### config.mk
export PLATFORM = asap7
export DESIGN_NAME = code_entry_ctrl
export DESIGN_NICKNAME = d
export VERILOG_FILES = /design/src/rtl/code_entry_ctrl.sv
export SDC_FILE = /design/constraint.sdc
export NUM_CORES = 1
export LEC_CHECK = 0
export BUFFER_PORTS_ARGS = -buffer_cell BUFx2_ASAP7_75t_R
export CORE_MARGIN = 1.5
export CORE_UTILIZATION = 50
export CORNER = BC
export DETAILED_ROUTE_END_ITERATION = 7
export GPL_TIMING_DRIVEN = 1
export PLACE_DENSITY = 0.79
export SLEW_MARGIN = 40
export SYNTH_ARGS = -nofsm -noshare
export SYNTH_HDL_FRONTEND = slang
export SYNTH_SLANG_ARGS = --single-unit
### constraint.sdc
# times in ps, capacitances in fF
create_clock -name clock -period 440 [get_ports clock]
set_input_delay 66 -clock clock [delete_from_list [all_inputs] [get_ports clock]]
set_output_delay 66 -clock clock [all_outputs]
set_load 10 [all_outputs]
### src/rtl/code_entry_ctrl.sv
// code_entry_ctrl: press-driven combination-lock sequencer driving six active-low HEX displays.
// Define CODE_LOCKOUT_EN to build the timed lockout after MAX_FAIL consecutive failures.
module code_entry_ctrl #(
  parameter logic [23:0] CODE           = 24'h281996,
  parameter int          MAX_FAIL       = 3,
  parameter int          LOCKOUT_CYCLES = 50_000_000
) (
  input  logic       clock,
  input  logic       reset,
  input  logic [3:0] A,
  input  logic [3:0] B,
  input  logic       enter,
  input  logic       clear,
  output logic [6:0] H1,
  output logic [6:0] H2,
  output logic [6:0] H3,
  output logic [6:0] H4,
  output logic [6:0] H5,
  output logic [6:0] H6,
  output logic       unlocked,
  output logic       lockout,
  output logic [1:0] fail_count
);

  if (MAX_FAIL < 1 || MAX_FAIL > 3 || LOCKOUT_CYCLES < 2) begin : g_bad_params
    $error("code_entry_ctrl: parameter out of range");
  end

  localparam logic [1:0] MAX_Q = 2'(MAX_FAIL);

  typedef enum logic [2:0] {
    ENTRY0,
    ENTRY1,
    ENTRY2,
    CHECK,
    PASS,
    FAIL
`ifdef CODE_LOCKOUT_EN
    , LOCKOUT
`endif
  } state_t;

  state_t          state_q, state_d;
  logic [2:0][7:0] slot_q, slot_d;
  logic [2:0]      valid_q, valid_d;
  logic            enter_q, enter_d;
  logic [1:0]      fail_q, fail_d, fail_inc;
  logic            unlocked_q, unlocked_d;
  logic            enter_rise;

`ifdef CODE_LOCKOUT_EN
  localparam int TW = $clog2(LOCKOUT_CYCLES + 1);
  logic [TW-1:0] timer_q, timer_d;
  logic          lockout_q, lockout_d;
`endif

  assign enter_d    = enter;
  assign enter_rise = enter & ~enter_q;

  always_comb begin
    state_d  = state_q;
    slot_d   = slot_q;
    valid_d  = valid_q;
    fail_d   = fail_q;
    fail_inc = (fail_q >= MAX_Q) ? MAX_Q : fail_q + 2'd1;
`ifdef CODE_LOCKOUT_EN
    timer_d  = timer_q;
`endif
    case (state_q)
      ENTRY0: begin
        if (clear) begin
          state_d = ENTRY0;
        end else if (enter_rise) begin
          slot_d[0]  = {A, B};
          valid_d[0] = 1'b1;
          state_d    = ENTRY1;
        end
      end
      ENTRY1: begin
        if (clear) begin
          state_d = ENTRY0;
        end else if (enter_rise) begin
          slot_d[1]  = {A, B};
          valid_d[1] = 1'b1;
          state_d    = ENTRY2;
        end
      end
      ENTRY2: begin
        if (clear) begin
          state_d = ENTRY0;
        end else if (enter_rise) begin
          slot_d[2]  = {A, B};
          valid_d[2] = 1'b1;
          state_d    = CHECK;
        end
      end
      CHECK: begin
        if ({slot_q[0], slot_q[1], slot_q[2]} == CODE) begin
          state_d = PASS;
          fail_d  = '0;
        end else begin
          fail_d  = fail_inc;
          state_d = FAIL;
`ifdef CODE_LOCKOUT_EN
          if (fail_inc == MAX_Q) begin
            state_d = LOCKOUT;
            timer_d = TW'(LOCKOUT_CYCLES - 1);
          end
`endif
        end
      end
      PASS: begin
        if (clear) state_d = ENTRY0;
      end
      FAIL: begin
        if (clear || enter_rise) state_d = ENTRY0;
      end
`ifdef CODE_LOCKOUT_EN
      LOCKOUT: begin
        if (timer_q == '0) begin
          state_d = ENTRY0;
          fail_d  = '0;
        end else begin
          timer_d = timer_q - TW'(1);
        end
      end
`endif
      default: state_d = ENTRY0;
    endcase
    // ENTRY0 always holds an empty entry, so clearing here covers every way in.
    if (state_d == ENTRY0) valid_d = '0;
  end

  assign unlocked_d = (state_d == PASS);
`ifdef CODE_LOCKOUT_EN
  assign lockout_d  = (state_d == LOCKOUT);
`endif

  always_ff @(posedge clock or posedge reset) begin
    if (reset) begin
      state_q    <= ENTRY0;
      slot_q     <= '0;
      valid_q    <= '0;
      enter_q    <= 1'b1;
      fail_q     <= '0;
      unlocked_q <= 1'b0;
`ifdef CODE_LOCKOUT_EN
      timer_q    <= '0;
      lockout_q  <= 1'b0;
`endif
    end else begin
      state_q    <= state_d;
      slot_q     <= slot_d;
      valid_q    <= valid_d;
      enter_q    <= enter_d;
      fail_q     <= fail_d;
      unlocked_q <= unlocked_d;
`ifdef CODE_LOCKOUT_EN
      timer_q    <= timer_d;
      lockout_q  <= lockout_d;
`endif
    end
  end

  assign unlocked   = unlocked_q;
  assign fail_count = fail_q;
`ifdef CODE_LOCKOUT_EN
  assign lockout    = lockout_q;
`else
  assign lockout    = 1'b0;
`endif

  function automatic logic [6:0] hex_font(input logic [3:0] d);
    logic [6:0] f;
    case (d)
      4'h0: f = 7'h3F;  4'h1: f = 7'h06;  4'h2: f = 7'h5B;  4'h3: f = 7'h4F;
      4'h4: f = 7'h66;  4'h5: f = 7'h6D;  4'h6: f = 7'h7D;  4'h7: f = 7'h07;
      4'h8: f = 7'h7F;  4'h9: f = 7'h67;  4'hA: f = 7'h77;  4'hB: f = 7'h7C;
      4'hC: f = 7'h39;  4'hD: f = 7'h5E;  4'hE: f = 7'h79;  default: f = 7'h71;
    endcase
    return f;
  endfunction

  // Active-high segment pattern; result states override the captured digits.
  function automatic logic [6:0] seg_on(input state_t st, input logic vld, input logic [3:0] nib);
    logic [6:0] seg;
    case (st)
      PASS:    seg = 7'h06;
      FAIL:    seg = 7'h40;
`ifdef CODE_LOCKOUT_EN
      LOCKOUT: seg = 7'h40;
`endif
      default: seg = vld ? hex_font(nib) : 7'h00;
    endcase
    return seg;
  endfunction

  logic [5:0][6:0] hex_n;

  for (genvar gi = 0; gi < 6; gi++) begin : g_digit
    localparam int SLOT = gi / 2;
    logic [3:0] nib;
    assign nib       = (gi % 2 == 0) ? slot_q[SLOT][7:4] : slot_q[SLOT][3:0];
    assign hex_n[gi] = ~seg_on(state_q, valid_q[SLOT], nib);
  end

  assign H1 = hex_n[0];
  assign H2 = hex_n[1];
  assign H3 = hex_n[2];
  assign H4 = hex_n[3];
  assign H5 = hex_n[4];
  assign H6 = hex_n[5];

endmodule

### After elaboration in Yosys (flattened, before gate mapping)

Memories as Yosys holds them, arrays and structs flattened.
Cells that the tools add are included.

| word-level totals | value |
|---|---|
| memories | 6 |
| logic and storage cells | 78 |
| input port bits | 12 |
| ROM bits | 672 |
| register bits | 34 |

| operators by class | value |
|---|---|
| eq/ne operators | 8 |
| add/subtract/negate cells | 1 |
| bitwise operators | 9 |
| muxes and demuxes | 30 |
| $lt $le $gt $ge | 1 |
| reduce and logical (&&, ||, !) cells | 13 |

Memory list:

| memory | depth | bits a word | read ports | clocked after Yosys merged registers in | write ports | line | source |
|---|---|---|---|---|---|---|---|
| (no name shown) | 16 | 7 | 1 | 0 | 0 | 175 | `case (d)` |
| (no name shown) | 16 | 7 | 1 | 0 | 0 | 175 |  |
| (no name shown) | 16 | 7 | 1 | 0 | 0 | 175 |  |
| (no name shown) | 16 | 7 | 1 | 0 | 0 | 175 |  |
| (no name shown) | 16 | 7 | 1 | 0 | 0 | 175 |  |
| (no name shown) | 16 | 7 | 1 | 0 | 0 | 175 |  |

Operator list:

| kind | number |
|---|---|
| one-hot mux 7 bit (2 select lines) | 6 |
| two-way mux 7 bit | 6 |
| inverter 7 bit | 6 |
| two-way mux 3 bit | 9 |
| equality test 24 x 22 -> 1 bit (second input constant) | 1 |
| one-hot mux 3 bit (6 select lines) | 1 |
| AND reduction 3 bit | 6 |
| equality test 3 bit (second input constant) | 3 |
| nonzero test 2 bit | 4 |
| equality test 3 x 2 -> 1 bit (second input constant) | 2 |
| logical NOT 3 bit | 2 |
| two-way mux 1 bit | 6 |
| two-way mux 2 bit | 2 |
| equality test 3 x 1 -> 1 bit (second input constant) | 1 |
| adder 2 x 1 -> 2 bit (second input constant) | 1 |
| greater-or-equal comparator 2 bit (second input constant) | 1 |
| inequality test 2 x 1 -> 1 bit (second input constant) | 1 |
| inverter 1 bit | 2 |
| AND 1 bit | 1 |
| logical OR 1 bit | 1 |

### Depth between registers and ports, before layout

Gate-level depths: netlist of the first run.

| depth | value |
|---|---|
| depth in word-level cells | 8 |
| gate-level depth with buffers | 7 |

### Least setup slack after synthesis of the first run

No wires, ideal clock.

| timing path | value |
|---|---|
| path kind | register -> output |
| from | reg state_q[1] |
| to | out H2[3] |
| data arrival time | 173.1 ps |
| path slack | 200.9 ps |
| stages on the path, launching flop included | 6 |
| required time | 374.0 ps |
| path buffers | 2 |
| cells stage by stage | DFFASRHQNx1 > BUFx2 > AO21x1 > BUFx2 > AO21x1 > AO21x1 |

| between the ends | value |
|---|---|
| cells in the longest elaborated chain, start to end | 3 |
| elaborated cells between the ends (all ways) | 4 |
| classes of those cells | eq/ne: 2; mux: 1; bitwise: 1 |

Ends and longest elaborated chain:

| element | line | source |
|---|---|---|
| start, declared | 43 | `state_t state_q, state_d;` |
| start signal, assigned | 152 | `state_q <= state_d;` |
| equality test 3 bit | 187 | `case (st)` |
| one-hot mux 7 bit (2 select lines) * | 187 |  |
| inverter 7 bit * | 204 | `assign hex_n[gi] = ~seg_on(state_q, valid_q[SLOT], nib);` |
| end, declared | 15 | `output logic [6:0] H2,` |

Mark *: on every way between the ends. The rest lies on a longest branch, timed or not.

### Worst setup path after layout of the first run

| timing path | value |
|---|---|
| from | reg state_q[2] |
| to | out H6[6] |

| between the ends | value |
|---|---|
| cells in the longest elaborated chain, start to end | 3 |
| elaborated cells between the ends (all ways) | 4 |
| classes of those cells | eq/ne: 2; mux: 1; bitwise: 1 |

Ends and longest elaborated chain:

| element | line | source |
|---|---|---|
| equality test 3 bit | 187 |  |
| one-hot mux 7 bit (2 select lines) * | 187 |  |
| inverter 7 bit * | 204 |  |
| end, declared | 19 | `output logic [6:0] H6,` |

Marks and branches as above.

==> impl_metrics.py, run 1 <==
metrics = {
    "critical_path": {
        "crit_path_start": "state_q[2]$_DFF_PP0_",
        "rrSetupSlack_ps": 194,
        "cp_data_required_time_ps": 374,
        "r2r_start": "state_q[1]$_DFF_PP0_",
        "start_kind": "register",
        "end_kind": "output pin",
        "cp_data_arrival_time_ps": 269,
        "path_max_fanout": 15,
        "criticalPathCategory": "reg -> out",
    },
    "clocking": {
        "hold_buffers": 0,
        "clock_sinks": 34,
        "cts_buffers": 5,
        "clock_latency_ps": 38,
        "cts_setup_buffers": 0,
        "clk_pin_slew_ps": 22,
        "clk_path_buf_depth": 2,
        "ctsResizeCount": 0,
        "cts_root_buf": "BUFx2",
        "htreeDepth": 2,
        "cts_tree": "done",
    },
    "timing": {
        "setup_viol": 0,
        "tightest_slew_ps": 117.4,
        "relSlewSlack": 0.6332,
        "finalCritPeriodShare": 0.7616,
        "fmax_ghz": 2.984,
        "skew_ps": 3.008,
        "rsz0062_at_grt": "false",
        "drv_slew": 0,
        "tns_ps": 0,
        "hold_ws_ps": 29.66,
        "hold_viol": 0,
        "period_needed_ps": 335.1,
    },
    "die": {
        "start_util": 0.5208,
        "die_width_um": 12.81,
        "row_count": 35,
        "die_area_sq_um": 164.0,
        "io_pins": 58,
        "core_sq_um": 92.36,
        "die_h_um": 12.81,
    },
    "finish": {
        "layout.nets": 475,
        "final_cell_mix": "61 x BUFx2, 46 x OA21x2, 43 x AO21x1",
        "drive_gt1_frac": 0.3823,
        "antennaDiodeCount": 0,
        "area_growth_pct": 9.913,
        "final_common_cell": "BUFx2",
        "fin_util": 0.5724,
    },
    "synthesis": {
        "synthArstFlopShare": 1.000,
        "synth.avg_cell_area_sq_um": 0.1185,
        "ys_types": 33,
        "netlist_area_sq_um": 48.10,
        "syn_inst": 406,
        "synthFlopType": "DFFASRHQNx1",
        "ys_seq_area_frac": 0.2680,
        "yosys_warnings": 1,
        "ys_ff_latch": 34,
    },
    "place": {
        "portBuffers": 56,
        "place.gp.congestion": 0.5828,
        "dp.final_hpwl_um": 762.4,
    },
    "detailed_routing": {
        "routed_via_density": 7.403,
        "wl_per_cell_um": 1.917,
        "totalWireLength_um": 1022,
        "drt_iter0_markers": 117,
        "drt_pass1_iterations": 4,
        "drc": 0,
        "antenna_left": 0,
        "num_vias": 3946,
    },
    "worst_hold_path": {
        "hp-start": "enter",
        "hold_path.class": "in -> reg",
    },
    "global_route": {
        "grtUsageTotal": 0.07293,
        "grt_max_degree": 35,
        "grt_pass1_vias": 3375,
        "globalRouteOverflowTotal": 0,
        "grt_pass1_wl_um": 1598,
    },
    "outcome": {
        "status": "finished, final reports clean",
    },
    "job": {
        "maxCapViolations": 0,
    },
    "power_and_ir_drop": {
        "total_power_mw": 0.4863,
        "leakage_nw": 34.22,
        "vdd_drop_max_mv": 2.129,
        "power_density_mw_per_mm2": 9199,
    },
}
## Yosys cell counts, types with 7 or more instances
cell	number	share of area
AND2x2	28	0.051
AND3x1	22	0.040
AO21x1	43	0.078
AO221x1	15	0.045
BUFx2	25	0.038
DFFASRHQNx1	34	0.27
INVx1	30	0.027
NAND2x1	38	0.069
NOR2x1	19	0.035
OA21x2	46	0.098
OAI21x1	9	0.022
OR2x2	12	0.022
OR3x1	20	0.036
XNOR2x2	7	0.023
## per-layer routing
| layer | vias up | track usage | routed length, um |
|---|---|---|---|
| M1 | 1476 | - | - |
| M2 | 2128 | 0.1735 | 363 |
| M3 | 303 | 0.1428 | 492 |
| M4 | 39 | 0.02031 | 136 |
| M5 | 0 | 0.01790 | 29 |
| M6 | 0 | 0 | 0 |
| M7 | - | 0 | 0 |
## through the flow
| stage | cell area, sq um | setup WS [ps] | std cells |
|---|---|---|---|
| after floorplan | 49.54 | 200.9 | 439 |
| after global placement | 52.24 | 155.1 | 526 |
| after detailed placement | 52.25 | 152.8 | 526 |
| after CTS | 52.87 | 106.6 | 533 |
| after global routing | 52.87 | 97.77 | 533 |
| final | 52.87 | 104.9 | 533 |
## kinds of logic after synthesis
family / synth area share
AO/OA/AOI/OAI: 0.2940
XOR/XNOR: 0.03334
adder cells (fa/ha/maj): 0.01364
buffers and inverters: 0.1022
flip-flops: 0.2680
other: 0.001819
AND/OR/NAND/NOR: 0.2871
## registers in the layout (all words and copies together) (netlist names)
name / cells
g_digit.nib: 24
state_q: 3
unlocked: 1
valid_q: 3
enter_q: 1
fail_count: 2
## cell type report
| class | count | area, sq um |
|---|---|---|
| Fill cell | 509 | 39.50 |
| Inverter | 33 | 1.502 |
| Multi-Input combinational cell | 298 | 30.21 |
| Sequential cell | 34 | 12.89 |
| Clock inverter | 1 | 0.07290 |
| Timing Repair Buffer | 56 | 4.082 |
| Tie cell | 35 | 1.531 |
| Clock buffer | 6 | 0.5395 |
| Tap cell | 70 | 2.041 |
## final timing paths
check	depth (start not counted)	to
setup / recovery	5	H6[6]
hold / removal	1	enter_q$_DFF_PP1_
setup reg to reg	4	g_digit[3].nib[1]$_DFFE_PP0P_
min in group asynchronous	2	fail_count[1]$_DFFE_PP0P_
max in group asynchronous	2	enter_q$_DFF_PP1_
hold reg to reg	2	fail_count[0]$_DFFE_PP0P_
## worst max-delay path, cell delays in order (launching register included)
cell         delay, ps
DFFASRHQNx1         79
INVx1               32
AO21x1              45
AO221x1             32
AND2x2              15
BUFx2               25
## where the power goes
group          switching, mW  internal, mW  total (mW)  leakage (nW)
Sequential            0.0596         0.122       0.182          4.07
Combinational          0.114         0.124       0.238          29.7
Clock                 0.0397        0.0268      0.0664         0.419
Note: power is estimated with default switching activity, not from simulation.
==> run 2, diff against run 1 <==
- ABC_AREA: not set -> 1
- clock period: 440 -> 322 ps (I/O delays scaled with it)
==> impl_metrics.py, run 2 <==
metrics = {
    "outcome": {
        "status": "finished, final reports clean",
    },
    "timing": {
        "setup_ws_ps": 15.99,
        "skew_ps": 3.120,
        "hold_viol": 0,
        "finalCritPeriodShare": 0.9503,
        "setup_viol": 0,
        "fmax_ghz": 3.268,
        "rsz0062_at_grt": "false",
        "hold_ws_ps": 10.99,
        "drv_slew": 0,
        "tightest_slew_ps": 104.9,
        "period_needed_ps": 306.0,
        "tns_ps": 0,
        "relSlewSlack": 0.6720,
    },
    "finish": {
        "layout.nets": 491,
        "drive_gt1_frac": 0.2902,
        "layout.area.seq_sq_um": 12.89,
        "largest_register_ffs": 24,
        "antennaDiodeCount": 0,
        "final_common_cell": "AO21x1",
        "fillers": 490,
        "multi_input_area_sq_um": 27.91,
        "area_growth_pct": 15.81,
        "final_cell_mix": "74 x AO21x1, 61 x BUFx2, 57 x NOR2x1",
    },
    "clocking": {
        "ctsResizeCount": 0,
        "cts_root_buf": "BUFx2",
        "cts_tree": "done",
        "clock_latency_ps": 38,
        "hold_buffers": 0,
        "cts_setup_buffers": 0,
        "cts_buffers": 5,
        "clk_pin_slew_ps": 23,
        "clock_sinks": 34,
        "clk_path_buf_depth": 2,
        "htreeDepth": 2,
    },
    "synthesis": {
        "yosys_warnings": 1,
        "yosys-top-cells-area": "DFFASRHQNx1 28%, AO21x1 14%, NOR2x1 11%",
        "ys_ff_latch": 34,
        "synth-simple-area-share": 0.2895,
        "synth.avg_cell_area_sq_um": 0.1149,
        "synth-xor-area-share": 0.01063,
        "synth_commonest_cells": "74 x AO21x1, 57 x NOR2x1, 47 x INVx1",
        "synth_fa_ha_area_frac": 0,
        "netlist_area_sq_um": 45.27,
        "ys_seq_area_frac": 0.2847,
        "synth_comb_area_leader": "compound AO/OA/AOI/OAI gates",
        "synthArstFlopShare": 1.000,
        "synth.largest_area_cell": "DFFASRHQNx1",
        "yosys.area.top_type_share": 0.2847,
        "syn_inst": 394,
        "yosysMostFrequentCell": "AO21x1",
        "synthFlopType": "DFFASRHQNx1",
        "synth_compound_area_frac": 0.3163,
        "ys_types": 39,
    },
    "die": {
        "die_width_um": 12.52,
        "die_area_sq_um": 156.6,
        "io_pins": 58,
        "die_h_um": 12.52,
        "core_sq_um": 86.75,
        "start_util": 0.5218,
        "row_count": 34,
    },
    "place": {
        "place.gp.congestion": 0.5510,
        "preCtsSetupSlack_ps": 54.29,
        "portBuffers": 56,
        "dp.final_hpwl_um": 771,
    },
    "detailed_routing": {
        "wl_m4_um": 112,
        "antenna_left": 0,
        "totalWireLength_um": 967,
        "num_vias": 3647,
        "wl_m3_um": 487,
        "wl_per_cell_um": 1.768,
        "m2_length_um": 332,
        "routed_via_density": 6.667,
        "drt_pass1_iterations": 2,
        "drc": 0,
        "drt_iter0_markers": 56,
    },
    "critical_path": {
        "r2r_start": "g_digit[5].nib[3]$_DFFE_PP0P_",
        "cp_data_arrival_time_ps": 258,
        "path_max_fanout": 9,
        "crit_family": "buffers and inverters",
        "criticalPathCategory": "reg -> out",
        "cp_num_buf_inv": 3,
        "crit_path_max_incr_delay_ps": 64,
        "crit_path_start": "state_q[1]$_DFF_PP0_",
        "path_cells": "INVx5 -> NOR2x2 -> NOR2x1 -> INVx1 -> AO21x1 -> OA21x2 -> BUFx2",
        "start_kind": "register",
        "cp_data_required_time_ps": 274,
        "crit_path_top_delay_cell": "DFFASRHQNx1",
        "end_kind": "output pin",
    },
    "power_and_ir_drop": {
        "power_density_mw_per_mm2": 11730,
        "leakage_nw": 32.34,
        "vdd_drop_max_mv": 2.449,
    },
    "global_route": {
        "globalRouteOverflowTotal": 0,
        "grt_max_degree": 22,
        "grt_pass1_vias": 3318,
        "grtUsageTotal": 0.07487,
        "grt_pass1_wl_um": 1542,
    },
    "worst_hold_path": {
        "hold_path.class": "in -> reg",
        "hp-start": "enter",
    },
    "job": {
        "maxCapViolations": 0,
    },
}
## run 2: changes by cell type in the layout (fill, tap and decap cells not counted), moves of 9 or more
cell	before	now
AND2x2	28	16
AND3x1	22	6
AO21x1	43	74
AOI21x1	4	13
INVx1	29	47
NOR2x1	19	57
OA21x2	46	27
OR2x2	12	1
OR3x1	20	2
## run 2: logic make-up (layout without fill, tap and decap cells)
group	after synthesis	in the layout
buffers and inverters	76	128
flip-flops	34	34
XOR/XNOR	3	3
AND/OR/NAND/NOR	138	138
AO/OA/AOI/OAI	141	141
other	2	35
## run 2: metal layers
layer | global-route usage | share of wire
M7 | 0 | 0
M3 | 0.1556 | 0.50
M5 | 0.01680 | 0.035
M4 | 0.01866 | 0.12
M6 | 0 | 0
M2 | 0.1716 | 0.34
## run 2: stage by stage
step	util	std cells	power, mW	area (sq um)
floorplan	-	427	0.5030	46.71
global placement	0.5933	536	0.5208	51.47
detailed placement	0.5933	536	0.5255	51.47
CTS	0.6003	543	0.6126	52.08
global route	0.6044	547	0.6364	52.43
finish	0.6044	547	0.6151	52.43
## run 2: where the power goes
part           leakage [nW]  internal (mW)  switching [mW]
combinational          28.0          0.134           0.175
sequential             3.95          0.158          0.0578
clock                 0.419         0.0365          0.0538
## run 2: layout make-up
class | count | share of cell area
clock buffers | 6 | 0.01029
clock inverters | 1 | 0.001390
inverters | 57 | 0.05200
multi-input cells | 282 | 0.5323
flip-flops and latches | 34 | 0.2458
well taps | 68 | 0.03782
tie cells | 35 | 0.02920
repair buffers | 64 | 0.09121
## run 2: worst register-to-register path, stage by stage, from the launching register on
cell	delay (ps)
DFFASRHQNx1	73
NAND2x1	33
NOR2x1	13
NAND2x1	15
NOR2x1	15
AOI21x1	19
NOR3x2	19
AOI21x1	12
## run 2: path summary, 6_finish.rpt
kind	endpoint	slack, ps	depth (start not counted)
worst max-delay path	H6[1]	16	7
worst min-delay path	enter_q$_DFF_PP1_	11	1
worst max register to register	valid_q[0]$_DFFE_PP0P_	109	7
worst min register to register	fail_count[0]$_DFFE_PP0P_	51	2
max in group asynchronous	g_digit[2].nib[3]$_DFFE_PP0P_	234	3
min in group asynchronous	state_q[2]$_DFF_PP0_	25	2
